`config.mk`:
```
export PLATFORM = asap7
export DESIGN_NAME = ch1_sweep_flat
export DESIGN_NICKNAME = d
export VERILOG_FILES = /design/src/rtl/ch1_sweep_if.sv /design/src/rtl/ch1_sweep.sv /design/src/flat_wrapper.sv
export SDC_FILE = /design/constraint.sdc
export NUM_CORES = 1
export LEC_CHECK = 0
export BUFFER_PORTS_ARGS = -buffer_cell BUFx4_ASAP7_75t_R
export CAP_MARGIN = 20
export CORE_ASPECT_RATIO = 0.9
export CORE_MARGIN = 2
export CORE_UTILIZATION = 40
export CORNER = BC
export CTS_CLUSTER_DIAMETER = 5
export DETAILED_ROUTE_END_ITERATION = 6
export HOLD_SLACK_MARGIN = 5.0
export SLEW_MARGIN = 20
export SYNTH_ARGS = -nofsm -noshare
export SYNTH_HDL_FRONTEND = slang
export SYNTH_SLANG_ARGS = --single-unit
```
`constraint.sdc`:
```
# times in ps, capacitances in fF
create_clock -name dyfa_1mhz -period 620 [get_ports dyfa_1mhz]
set_input_delay 62 -clock dyfa_1mhz [delete_from_list [all_inputs] [get_ports dyfa_1mhz]]
set_output_delay 62 -clock dyfa_1mhz [all_outputs]
set_load 5 [all_outputs]
```
`src/rtl/ch1_sweep_if.sv`:
```
// Channel 1 sweep bus: NR10/NR13/NR14 fields in,
// frequency bus, load strobe and status out.
interface ch1_sweep_if #(
  parameter int FREQ_W = 11
);
  logic              sweep_tick;
  logic              ch1_restart;
  logic [2:0]        nr10_period;
  logic              nr10_negate;
  logic [2:0]        nr10_shift;
  logic [FREQ_W-1:0] nr1x_freq;
  logic [FREQ_W-1:0] acc_d;
  logic              freq_load;
  logic              ch1_sweep_off;
  logic              sweep_busy;

  modport master (
    output sweep_tick,
    output ch1_restart,
    output nr10_period,
    output nr10_negate,
    output nr10_shift,
    output nr1x_freq,
    input  acc_d,
    input  freq_load,
    input  ch1_sweep_off,
    input  sweep_busy
  );

  modport slave (
    input  sweep_tick,
    input  ch1_restart,
    input  nr10_period,
    input  nr10_negate,
    input  nr10_shift,
    input  nr1x_freq,
    output acc_d,
    output freq_load,
    output ch1_sweep_off,
    output sweep_busy
  );
endinterface

```
`src/rtl/ch1_sweep.sv`:
```
// Channel 1 frequency-sweep engine: shadow frequency,
// sweep timer, overflow check and sweep disable.
module ch1_sweep #(
  parameter int FREQ_W             = 11,
  parameter int ZERO_PERIOD_RELOAD = 8
) (
  input logic         dyfa_1mhz,
  input logic         napu_reset,
  ch1_sweep_if.slave  sw
);

  localparam int TMR_W = 4;

  typedef enum logic [2:0] {
    IDLE  = 3'd0,
    CHK   = 3'd1,
    CALC1 = 3'd2,
    WRITE = 3'd3,
    CALC2 = 3'd4
  } state_t;

  state_t            state;
  logic [FREQ_W-1:0] shadow;
  logic [FREQ_W-1:0] result;
  logic [TMR_W-1:0]  timer;
  logic              sweep_en;
  logic              neg_used;
  logic [FREQ_W-1:0] acc_d;
  logic              freq_load;
  logic              sweep_off;

  logic [FREQ_W-1:0] delta;
  logic [FREQ_W:0]   sum;
  logic              ovf;
  logic              per_zero;
  logic              shift_nz;
  logic [TMR_W-1:0]  reload;
  logic              do_calc;

  // Sweep arithmetic on the current shadow; subtract never overflows
  always_comb begin
    delta = shadow >> sw.nr10_shift;
    if (sw.nr10_negate)
      sum = {1'b0, shadow} - {1'b0, delta};
    else
      sum = {1'b0, shadow} + {1'b0, delta};
    ovf      = !sw.nr10_negate && sum[FREQ_W];
    per_zero = (sw.nr10_period == 3'd0);
    shift_nz = (sw.nr10_shift != 3'd0);
    reload   = per_zero ? TMR_W'(ZERO_PERIOD_RELOAD)
                        : {1'b0, sw.nr10_period};
    do_calc  = (state == CHK) || (state == CALC1) ||
               (state == CALC2);
  end

  // Sweep FSM; a restart overrides anything in flight
  always_ff @(posedge dyfa_1mhz or negedge napu_reset) begin
    if (!napu_reset) begin
      state     <= IDLE;
      shadow    <= '0;
      result    <= '0;
      timer     <= '0;
      sweep_en  <= 1'b0;
      neg_used  <= 1'b0;
      acc_d     <= '0;
      freq_load <= 1'b0;
      sweep_off <= 1'b0;
    end else begin
      freq_load <= 1'b0;
      if (neg_used && !sw.nr10_negate)
        sweep_off <= 1'b1;
      if (sw.ch1_restart) begin
        shadow    <= sw.nr1x_freq;
        acc_d     <= sw.nr1x_freq;
        freq_load <= 1'b1;
        timer     <= reload;
        sweep_en  <= !per_zero || shift_nz;
        neg_used  <= 1'b0;
        sweep_off <= 1'b0;
        state     <= shift_nz ? CHK : IDLE;
      end else begin
        if (do_calc && sw.nr10_negate)
          neg_used <= 1'b1;
        unique case (state)
          IDLE: begin
            if (sw.sweep_tick) begin
              if (timer > 4'd1) begin
                timer <= timer - 4'd1;
              end else begin
                timer <= reload;
                if (sweep_en && !per_zero && !sweep_off)
                  state <= CALC1;
              end
            end
          end
          CHK: begin
            if (ovf)
              sweep_off <= 1'b1;
            state <= IDLE;
          end
          CALC1: begin
            if (ovf) begin
              sweep_off <= 1'b1;
              state     <= IDLE;
            end else if (shift_nz) begin
              result <= sum[FREQ_W-1:0];
              state  <= WRITE;
            end else begin
              state <= IDLE;
            end
          end
          WRITE: begin
            if (!sweep_off) begin
              shadow    <= result;
              acc_d     <= result;
              freq_load <= 1'b1;
            end
            state <= CALC2;
          end
          CALC2: begin
            if (ovf)
              sweep_off <= 1'b1;
            state <= IDLE;
          end
          default: state <= IDLE;
        endcase
      end
    end
  end

  assign sw.acc_d         = acc_d;
  assign sw.freq_load     = freq_load;
  assign sw.ch1_sweep_off = sweep_off;
  assign sw.sweep_busy    = (state != IDLE);

endmodule

```
`src/flat_wrapper.sv`:
```
// flat-port wrapper written by rule: the top's interface ports become plain ports
module ch1_sweep_flat 
#(
  parameter int FREQ_W             = 11,
  parameter int ZERO_PERIOD_RELOAD = 8
)
  (dyfa_1mhz, napu_reset, sw_sweep_tick, sw_ch1_restart, sw_nr10_period, sw_nr10_negate, sw_nr10_shift, sw_nr1x_freq, sw_acc_d, sw_freq_load, sw_ch1_sweep_off, sw_sweep_busy);
  ch1_sweep_if #(.FREQ_W(FREQ_W)) sw_i ();
  input logic dyfa_1mhz;
  input logic napu_reset;
  input wire logic [$bits(sw_i.sweep_tick)-1:0] sw_sweep_tick;
  input wire logic [$bits(sw_i.ch1_restart)-1:0] sw_ch1_restart;
  input wire logic [$bits(sw_i.nr10_period)-1:0] sw_nr10_period;
  input wire logic [$bits(sw_i.nr10_negate)-1:0] sw_nr10_negate;
  input wire logic [$bits(sw_i.nr10_shift)-1:0] sw_nr10_shift;
  input wire logic [$bits(sw_i.nr1x_freq)-1:0] sw_nr1x_freq;
  output wire logic [$bits(sw_i.acc_d)-1:0] sw_acc_d;
  output wire logic [$bits(sw_i.freq_load)-1:0] sw_freq_load;
  output wire logic [$bits(sw_i.ch1_sweep_off)-1:0] sw_ch1_sweep_off;
  output wire logic [$bits(sw_i.sweep_busy)-1:0] sw_sweep_busy;
  assign sw_i.sweep_tick = sw_sweep_tick;
  assign sw_i.ch1_restart = sw_ch1_restart;
  assign sw_i.nr10_period = sw_nr10_period;
  assign sw_i.nr10_negate = sw_nr10_negate;
  assign sw_i.nr10_shift = sw_nr10_shift;
  assign sw_i.nr1x_freq = sw_nr1x_freq;
  assign sw_acc_d = sw_i.acc_d;
  assign sw_freq_load = sw_i.freq_load;
  assign sw_ch1_sweep_off = sw_i.ch1_sweep_off;
  assign sw_sweep_busy = sw_i.sweep_busy;
  ch1_sweep #(.FREQ_W(FREQ_W), .ZERO_PERIOD_RELOAD(ZERO_PERIOD_RELOAD)) u_core (.dyfa_1mhz(dyfa_1mhz), .napu_reset(napu_reset), .sw(sw_i));
endmodule
```
# --- Word level (Yosys, flattened, before mapping) ---
# Cells that the tools add are included.
# W data, S select, Z words.
classes:
  bitwise_logic: 2
  shift: 1
  n_reduce_logical: 24
  mux: 26
  n_eq_ne: 8
  order_cmp: 1
  add_sub_neg: 3
ops:
  columns: ["op", "count"]
  rows:
  - ["$mux W11", 3]
  - ["$mux W4", 5]
  - ["$mux W3", 5]
  - ["$add A11 B11 Y12", 1]
  - ["$mux W12", 1]
  - ["$sub A11 B11 Y12", 1]
  - ["$shr A11 B3 Y11", 1]
  - ["$mux W1", 10]
  - ["$pmux W3 S3", 1]
  - ["$reduce_bool A2 Y1", 4]
  - ["$eq A3 B2 Y1 const B", 2]
  - ["$logic_not A3 Y1", 2]
  - ["$ne A3 B3 Y1 const B", 2]
  - ["$reduce_bool A3 Y1", 2]
  - ["$logic_and A1 B1 Y1", 5]
  - ["$gt A4 B1 Y1 const B", 1]
  - ["$reduce_and A2 Y1", 2]
  - ["$reduce_and A4 Y1", 1]
  - ["$sub A4 B1 Y4 const B", 1]
  - ["$eq A3 B1 Y1 const B", 1]
  - ["$eq A3 B3 Y1 const B", 1]
  - ["$logic_not A1 Y1", 3]
  - ["$logic_or A1 B1 Y1", 3]
  - ["$ne A3 B2 Y1 const B", 1]
  - ["other kinds (5)", 6]
word_totals:
  output_inout_bits: 14
  wordCells: 73
  inputBits: 22
  register_bits: 33

# --- Logic depth before layout (Yosys ltp) ---
# Gate-level depths: netlist (run 1).
logic_depth:
  word_depth: 9
  mapped_depth: 18
  mapped_depth_nobuf: 16

# --- Worst setup path after synthesis (run 1) ---
# OpenSTA, ideal clock, no wires.
synth_path:
  kind: "input to register"
  from: "in sw_nr10_shift[1]"
  to: "reg u_core.result[8]"
  slack_ps: 169.9
  path_buffers: 1
  t_arrival_ps: 435.4
  setup_time_ps: 14.6
  cell_stages: 17
  t_required_ps: 605.4
  cell_sequence: "BUFx6f -> NOR2x2 -> OA211x2 -> AO221x1 -> OA21x2 -> XOR2x2 -> FAx1 -> AND2x2 -> OA211x2 -> AO21x1 -> OR4x1 -> MAJx2 -> OA211x2 -> OR4x1 -> OR2x2 -> XNOR2x2 -> OA21x2"
synth_between:
  elab_chain_cells: 6
  elab_cells_between_ends: 8
  cone_classes: "2 x add/sub; 1 x shift; 1 x mux; 1 x bitwise; 3 x reduce/logical"
synth_rtl:
  columns: ["element", "line_no", "rtl"]
  rows:
  - ["start, declared", "flat_wrapper.sv:15", "input wire logic [$bits(sw_i.nr10_shift)-1:0] sw_nr10_shift;"]
  - ["$shr A11 B3 Y11", "ch1_sweep.sv:42", "delta = shadow >> sw.nr10_shift;"]
  - ["$add A11 B11 Y12 or $sub A11 B11 Y12 (tied branches)", "ch1_sweep.sv:46, ch1_sweep.sv:44", null]
  - ["$mux W12", "ch1_sweep.sv:43", "if (sw.nr10_negate)"]
  - ["$logic_and A1 B1 Y1", "ch1_sweep.sv:47", "ovf = !sw.nr10_negate && sum[FREQ_W];"]
  - ["$not A1 Y1 (no source line)", null, null]
  - ["$reduce_and A4 Y1 (no source line)", null, null]
  - ["end signal, assigned", "ch1_sweep.sv:106", "result <= sum[FREQ_W-1:0];"]
  - ["end, declared", "ch1_sweep.sv:24", "logic [FREQ_W-1:0] result;"]
# Parallel ways exist; a longest one is shown, timed or not.
# A chain may end at the register's enable or synchronous reset.

# --- Worst setup path in the final report (run 1) ---
layout_path:
  from: "reg u_core.shadow[6]"
  to: "reg u_core.result[8]"
layout_between:
  elab_chain_cells: 6
  elab_cells_between_ends: 7
  cone_classes: "2 x add/sub; 1 x shift; 1 x mux; 1 x bitwise; 2 x reduce/logical"
layout_rtl:
  columns: ["element", "line_no", "rtl"]
  rows:
  - ["start, declared", "ch1_sweep.sv:23", "logic [FREQ_W-1:0] shadow;"]
  - ["start signal, assigned", "ch1_sweep.sv:73", "shadow <= sw.nr1x_freq;"]
  - ["start signal, assigned", "ch1_sweep.sv:114", "shadow <= result;"]
  - ["$shr A11 B3 Y11", "ch1_sweep.sv:42", null]
  - ["$add A11 B11 Y12 or $sub A11 B11 Y12 (tied branches)", "ch1_sweep.sv:46, ch1_sweep.sv:44", null]
  - ["$mux W12 (*)", "ch1_sweep.sv:43", null]
  - ["$logic_and A1 B1 Y1", "ch1_sweep.sv:47", null]
  - ["$not A1 Y1 (no source line)", null, null]
  - ["$reduce_and A4 Y1 (no source line)", null, null]
# Mark *: on every way between the ends. The rest lies on a longest branch, timed or not.

==> summary.md, run 1 <==
• Ports: 36
• number of gates given a new drive strength after cts: 0
• WP data required: 648 ps
• sum of net half-perimeters after detailed placement: 910 um
• kind of capture point of the worst setup path: flop
• peak fanout along the critical path: 14
• average wire per cell in the routed design: 2.21 um
• maximum number of pins on one net before global-route repair: 34
• area used by sequential logic in the layout: 12.5 sq um
• minimum clock period: 461 ps
• wire length of the first global-routing pass: 1.87 mm
• clock buffers created by TritonCTS: 5
• worst-case clock skew: 2.48 ps
• fraction of power consumed by the clock network: 15.4%
• switching part of the total: 38.3%
• H-Tree Depth: 2
• synthesis-to-layout area growth: 11.0%
• Hold/Removal Path Class: input port to asynchronous set/reset pin
• number of max-capacitance violations reported: 0
• remaining global-route overflow: 0
• P_sw: 0.144 mW
• final hold violations: 0
• routed via count divided by cell count: 7.53
• CTS tree: built
• upper clock frequency limit: 2.17 GHz
• worst skew pair latency: 41 ps
• Crit path arrival time: 489 ps
• buffers inserted during post-CTS setup optimization: 0
• Synth Area per Inst: 0.129 sq um
• ratio of final minimum period to clock period: 74.4%
• row cnt: 39
• antenna violation net count after detailed routing: 0
• Critical Path Source Type: flop
• cell at the root of the clock tree: BUFx4_ASAP7_75t_R
• Inserted Diodes: 0
• Setup TNS Final: 0 ps
• dominant cells by area after synthesis: DFFASRHQNx1_ASAP7_75t_R 24%, XNOR2x2_ASAP7_75t_R 5.8%, AO21x1_ASAP7_75t_R 5.3%, OA21x2_ASAP7_75t_R 5.1%, AND2x2_ASAP7_75t_R 5.0%
• cell area reported after detailed placement: 57.3 sq um
• Syn Std Cell Area: 52.4 sq um
• fraction of registers with async set or reset after synthesis: 100%
• gr usage total: 5.82%
• core area: 126 sq um
• Yosys warning total: 1
• final wirelength: 1.19 mm
• number of filler instances in the final layout: 668
• leakage power summed over all cells: 32.6 nW
• net count reported at finish: 482
• result of the run: complete, no violations
• fraction of layout cells with a size suffix above 1: 41.5%
• First DRT Iteration DRCs: 129
• Remaining DRCs: 0
• register area share after synthesis: 23.9%
• unrepaired setup endpoints after global routing: false
• cell with the most instances after synthesis: INVx1_ASAP7_75t_R
• relative slew slack: 67.3%
• top-area cell type share of the netlist area: 23.9%
• initial core utilization: 41.5%
• CP Class: flop to flop
• most frequent cells after synthesis: 43 x INVx1_ASAP7_75t_R, 33 x DFFASRHQNx1_ASAP7_75t_R, 32 x AO21x1_ASAP7_75t_R
• worst-case clock buffer depth: 2
• area enclosed by the die boundary: 239 sq um
• flip-flop and latch count after synthesis: 33
• total vias in the final route: 4053
• number of standard cells after synthesis: 408
• post-synth top area cell: DFFASRHQNx1_ASAP7_75t_R
• die width: 16.1 um
• Pre-antenna DRT Iters: 3
• via count of the first global-routing pass: 3639
• GP Congestion: 0.562
• sequential share of power: 30.1%
• clk sink count: 33
• vertical die dimension: 14.9 um
• cell internal pwr: 0.232 mW
• final design instance area without fill: 58.2 sq um
• maximum VDD drop: 1710 uV
• power per cell area: 6480 nW/um^2
• slew at the pin closest to its max-slew limit: 105 ps
• total area of multi-input combinational cells: 35.4 sq um
• max-slew violation count: 0
• share of total power in combinational logic: 54.5%
• count of hold buffers inserted by post-cts repair: 0
• Final Setup Violations: 0
• clock transition at the registers of the reported paths: 16 ps
• commonest register cell after synthesis: DFFASRHQNx1_ASAP7_75t_R
• count of distinct cell types in the synthesized netlist: 48
• number of I/O port buffers: 35
[power groups by stage]
stage / combinational [mW] / sequential [mW] / clock, mW
2_1_floorplan: 0.188 / 0.108 / 0
3_3_place_gp: 0.204 / 0.115 / 0
3_5_place_dp: 0.205 / 0.115 / 0
4_1_cts: 0.206 / 0.113 / 0.0585
5_1_grt: 0.214 / 0.115 / 0.0612
6_report: 0.205 / 0.113 / 0.0579
[through the flow]
step | total power [mW] | std cells | hold WS, ps | utilization (%) | setup slack, ps
2_1_floorplan | 0.296 | 440 | 42.7 | - | 170
3_3_place_gp | 0.319 | 530 | 45.4 | 45.4 | 136
3_5_place_dp | 0.320 | 530 | 45.7 | 45.4 | 132
4_1_cts | 0.377 | 538 | 30.2 | 46.1 | 160
5_1_grt | 0.390 | 538 | 26.2 | 46.1 | 146
6_report | 0.377 | 538 | 27.4 | 46.1 | 159
[sequential cells by signal, indices dropped and copies added (netlist names)]
signal	cells
u_core.neg_used	1
u_core.result	11
u_core.shadow	11
u_core.state	3
u_core.sw.ch1_sweep_off	1
u_core.sw.freq_load	1
u_core.sweep_en	1
u_core.timer	4
[cell usage in the layout, fill, tap and decap left out, types with 6 or more instances in the layout]
| master | count |
|---|---|
| TIEHIx1_ASAP7_75t_R | 33 |
| AOI21x1_ASAP7_75t_R | 7 |
| NOR2x1_ASAP7_75t_R | 11 |
| OA211x2_ASAP7_75t_R | 11 |
| AND2x2_ASAP7_75t_R | 30 |
| MAJx2_ASAP7_75t_R | 8 |
| AO211x2_ASAP7_75t_R | 6 |
| DFFASRHQNx1_ASAP7_75t_R | 33 |
| INVx1_ASAP7_75t_R | 43 |
| BUFx4_ASAP7_75t_R | 40 |
| AOI22x1_ASAP7_75t_R | 9 |
| AOI211x1_ASAP7_75t_R | 7 |
| NAND2x1_ASAP7_75t_R | 23 |
| AO222x2_ASAP7_75t_R | 12 |
| AND3x1_ASAP7_75t_R | 13 |
| AO21x1_ASAP7_75t_R | 32 |
| OR3x1_ASAP7_75t_R | 19 |
| OR2x2_ASAP7_75t_R | 11 |
| XNOR2x2_ASAP7_75t_R | 19 |
| OA21x2_ASAP7_75t_R | 26 |
| AND4x1_ASAP7_75t_R | 6 |
[worst max-delay path: stages (launching register included)]
cell                     delay, ps
DFFASRHQNx1_ASAP7_75t_R         73
NAND2x1_ASAP7_75t_R             24
OA21x2_ASAP7_75t_R              20
AO221x1_ASAP7_75t_R             28
OA21x2_ASAP7_75t_R              22
XOR2x2_ASAP7_75t_R              27
FAx1_ASAP7_75t_R                26
AND2x2_ASAP7_75t_R              24
OA211x2_ASAP7_75t_R             21
AO21x1_ASAP7_75t_R              16
OR4x1_ASAP7_75t_R               28
MAJx2_ASAP7_75t_R               26
OA211x2_ASAP7_75t_R             25
OR4x1_ASAP7_75t_R               29
OR2x2_ASAP7_75t_R               19
XNOR2x2_ASAP7_75t_R             20
OA21x2_ASAP7_75t_R              14
[cell families after synthesis]
kind of cell    synth area share [%]
other cells                   0.0834
compound gates                  34.5
fa+ha+maj                       2.39
flops                           23.9
xor+xnor                        7.37
simple gates                    23.3
buf+inv                         8.48
[final cells by class]
class | count | share of cell area, %
clock buffers | 7 | 1.30
clock inverters | 1 | 0.125
inverters | 47 | 3.63
multi-input cells | 304 | 60.9
flip-flops and latches | 33 | 21.5
well taps | 78 | 3.91
tie cells | 33 | 2.48
repair buffers | 35 | 6.14
[path summary, 6_finish.rpt]
check / start / end / slack (ps) / cells after the start
worst max-delay path: u_core.shadow[6] / u_core.result[8] / 159 / 16
worst min-delay path: napu_reset / u_core.state[0] / 27 / 1
worst max register to register: u_core.shadow[6] / u_core.result[8] / 159 / 16
worst min register to register: u_core.timer[3] / u_core.timer[3] / 47 / 2
max in group asynchronous: napu_reset / u_core.result[10] / 573 / 1
min in group dyfa_1mhz: sw_nr10_period[1] / u_core.timer[1] / 40 / 3
[layer usage]
metal  global-route usage (%)  vias to the layer above  part of all wire (%)  wire (um)
M1                          -                     1543                     -          -
M2                       13.6                     2279                    40        479
M3                       12.0                      205                    49        589
M4                       1.71                       26                   8.4        100
M5                      0.736                        0                   1.8         21
M6                          0                        0                     0          0
M7                          0                        -                     0          0
Note: power is estimated with default switching activity, not from simulation.
==> run 2, diff against run 1 <==
--- a/config.mk
+++ b/config.mk
@@ -5,6 +5,7 @@
 export SDC_FILE = /design/constraint.sdc
 export NUM_CORES = 1
 export LEC_CHECK = 0
+export ABC_AREA = 1
 export BUFFER_PORTS_ARGS = -buffer_cell BUFx4_ASAP7_75t_R
 export CAP_MARGIN = 20
 export CORE_ASPECT_RATIO = 0.9
==> constraint.sdc (replaced) <==
# times in ps, capacitances in fF
create_clock -name dyfa_1mhz -period 480 [get_ports dyfa_1mhz]
set_input_delay 48 -clock dyfa_1mhz [delete_from_list [all_inputs] [get_ports dyfa_1mhz]]
set_output_delay 48 -clock dyfa_1mhz [all_outputs]
set_load 5 [all_outputs]
==> run 2 against run 1 <==
Via count is 7.5% lower. Clock skew is 0.47 ps higher. Synthesized cell count is 8.3% higher. Wire length is 11% lower. Register-to-register slack worse by 69 ps. Sequential share of layout area is 0.16 points lower. Cell count is 7.6% higher. Combinational power is 55% higher. Critical path type unchanged.
==> summary.md, run 2 <==
• result of the run: complete, no violations
• fraction of registers with async set or reset after synthesis: 100%
• number of filler instances in the final layout: 693
• minimum clock period: 391 ps
• top-area cell type share of the netlist area: 23.9%
• wire length of the first global-routing pass: 1.74 mm
• flip-flop and latch count after synthesis: 33
• capture point of the worst reg-to-reg path: u_core.result[2]
• Pre-antenna DRT Iters: 2
• initial core utilization: 41.4%
• Critical Path Source Type: flop
• buffers inserted during post-CTS setup optimization: 0
• upper clock frequency limit: 2.56 GHz
• max-slew violation count: 0
• smallest hold slack: 13.9 ps
• core area: 126 sq um
• post-layout worst setup margin: 89.4 ps
• count of placed standard cells including taps: 571
• net count reported at finish: 523
• number of standard cells after synthesis: 442
• clock transition at the registers of the reported paths: 17 ps
• unrepaired setup endpoints after global routing: false
• relative slew slack: 66.6%
• worst-case clock skew: 2.95 ps
• Syn Std Cell Area: 52.3 sq um
• count of hold buffers inserted by post-cts repair: 0
• WP data required: 508 ps
• setup slack of the most critical reg-to-reg path: 89 ps
• peak fanout along the critical path: 12
• ratio of final minimum period to clock period: 81.4%
• H-Tree Depth: 2
• kind of capture point of the worst setup path: flop
• number of gates given a new drive strength after cts: 0
• clock buffers created by TritonCTS: 5
• dominant cells by area after synthesis: DFFASRHQNx1_ASAP7_75t_R 24%, OAI21x1_ASAP7_75t_R 13%, NAND2x1_ASAP7_75t_R 9.5%, AOI21x1_ASAP7_75t_R 8.9%, NOR2x1_ASAP7_75t_R 8.0%
• final hold violations: 0
• average wire per cell in the routed design: 1.83 um
• most frequent cells after synthesis: 66 x INVx1_ASAP7_75t_R, 60 x OAI21x1_ASAP7_75t_R, 57 x NAND2x1_ASAP7_75t_R
• cell at the root of the clock tree: BUFx4_ASAP7_75t_R
• final design instance area without fill: 58.6 sq um
• count of distinct cell types in the synthesized netlist: 36
• number of max-capacitance violations reported: 0
• vertical die dimension: 14.8 um
• CP Class: flop to flop
• maximum number of pins on one net before global-route repair: 34
• number of I/O port buffers: 35
• sum of net half-perimeters after detailed placement: 877 um
• worst skew pair latency: 42 ps
• area enclosed by the die boundary: 238 sq um
• Worst R2R Start: u_core.shadow[7]
• slew at the pin closest to its max-slew limit: 107 ps
• share of the core filled with cells in the final layout: 46.4%
• remaining global-route overflow: 0
• via count of the first global-routing pass: 3493
• clk sink count: 33
• synthesis-to-layout area growth: 12.0%
• power per cell area: 9510 nW/um^2
• number of cells on the worst reg-to-reg path: 17
• CTS tree: built
• Crit path arrival time: 418 ps
• commonest cells after routing, fill and taps aside: 66 x INVx1_ASAP7_75t_R, 60 x OAI21x1_ASAP7_75t_R, 57 x NAND2x1_ASAP7_75t_R
• Remaining DRCs: 0
• worst-case clock buffer depth: 2
• GP Congestion: 0.565
• Inserted Diodes: 0
• fraction of layout cells with a size suffix above 1: 23.2%
• Synth Area per Inst: 0.118 sq um
• commonest register cell after synthesis: DFFASRHQNx1_ASAP7_75t_R
• most frequent standard cell in the layout excluding fill and tap cells: INVx1_ASAP7_75t_R
• worst-case setup slack after placement: 59.7 ps
• antenna violation net count after detailed routing: 0
• cell area reported after detailed placement: 57.5 sq um
• routed via count divided by cell count: 6.48
• cell with the most instances after synthesis: INVx1_ASAP7_75t_R
• Yosys warning total: 1
• register area share after synthesis: 23.9%
• maximum VDD drop: 2390 uV
• number of standard cells in the final layout excluding fillers: 579
• Ports: 36
• post-synth top area cell: DFFASRHQNx1_ASAP7_75t_R
• overall power: 0.557 mW
• die width: 16.1 um
• gr usage total: 5.46%
• Setup TNS Final: 0 ps
• Final Setup Violations: 0
• largest registers: u_core.result: 11 flops, u_core.shadow: 11 flops, u_core.timer: 4 flops
• leakage power summed over all cells: 31.1 nW
• First DRT Iteration DRCs: 105
• final wirelength: 1.06 mm
• row cnt: 39
• Hold/Removal Path Class: input port to asynchronous set/reset pin
• total vias in the final route: 3751
## run 2: cell count changes after synthesis, moves of 12 or more
cell,before,now
INVx1_ASAP7_75t_R,43,66
NOR2x1_ASAP7_75t_R,11,48
AO222x2_ASAP7_75t_R,12,0
XNOR2x2_ASAP7_75t_R,19,2
OA21x2_ASAP7_75t_R,26,7
NAND2x1_ASAP7_75t_R,23,57
OAI21x1_ASAP7_75t_R,5,60
AO21x1_ASAP7_75t_R,32,13
AOI21x1_ASAP7_75t_R,7,40
OR3x1_ASAP7_75t_R,19,1
## run 2: metal layers
metal | part of all wire, % | GRT usage (%) | vias up | wire length (um)
M7 | 0 | 0 | - | 0
M6 | 0 | 0 | 0 | 0
M5 | 2.8 | 1.54 | 0 | 30
M4 | 8.4 | 1.46 | 26 | 89
M3 | 48 | 10.6 | 156 | 507
M2 | 41 | 12.9 | 2073 | 434
M1 | - | - | 1496 | -
## run 2: worst max-delay path by stage
stage                                start                      end  cells past startpoint
final                     u_core.shadow[7]         u_core.result[2]                     17
after global routing      u_core.shadow[9]  u_core.sw.ch1_sweep_off                     17
after floorplan           u_core.shadow[5]         u_core.result[2]                     16
after detailed placement  sw_nr10_shift[1]         u_core.result[1]                     19
after global placement    sw_nr10_shift[1]         u_core.result[0]                     18
after CTS                 u_core.shadow[9]        u_core.result[10]                     17
## run 2: final cells by class
type                    instances  area [sq um]  share of cell area (%)
multi-input cells             313          34.0                    58.0
flip-flops and latches         33          12.5                    21.3
repair buffers                 36          3.66                    6.25
inverters                      78          3.65                    6.22
well taps                      78          2.27                    3.88
tie cells                      33          1.44                    2.46
clock buffers                   7         0.977                    1.67
clock inverters                 1        0.0875                   0.149
## run 2: critical path, stage by stage, from the launching register on
cell                     delay [ps]
DFFASRHQNx1_ASAP7_75t_R          65
NOR2x1_ASAP7_75t_R               26
INVx1_ASAP7_75t_R                17
AOI21x1_ASAP7_75t_R               9
OAI21x1_ASAP7_75t_R              11
NAND2x1_ASAP7_75t_R              13
NOR2x1_ASAP7_75t_R               17
NAND2x2_ASAP7_75t_R              10
OAI21x1_ASAP7_75t_R              23
XOR2x1_ASAP7_75t_R               27
XOR2x2_ASAP7_75t_R               34
INVx2_ASAP7_75t_R                 7
OA21x2_ASAP7_75t_R               20
OAI21x1_ASAP7_75t_R               9
NAND2x1_ASAP7_75t_R               9
AOI21x1_ASAP7_75t_R              46
OAI21x1_ASAP7_75t_R              16
OAI21x1_ASAP7_75t_R               8
## run 2: cell families (layout without fill, tap and decap cells)
logic type / after synthesis / count (layout) / share of synthesized area, %
compound gates: 135 / 135 / 29.9
xor+xnor: 16 / 16 / 4.93
fa+ha+maj: 3 / 3 / 0.892
buf+inv: 95 / 122 / 11.0
flops: 33 / 33 / 23.9
other cells: 1 / 33 / 0.0836
simple gates: 159 / 159 / 29.3
## run 2: power by group
| part | internal [mW] | switching [mW] | total, mW | leakage, nW |
|---|---|---|---|---|
| logic | 0.126 | 0.190 | 0.317 | 26.4 |
| registers | 0.127 | 0.0202 | 0.147 | 3.77 |
| clock network | 0.0541 | 0.0393 | 0.0934 | 0.902 |
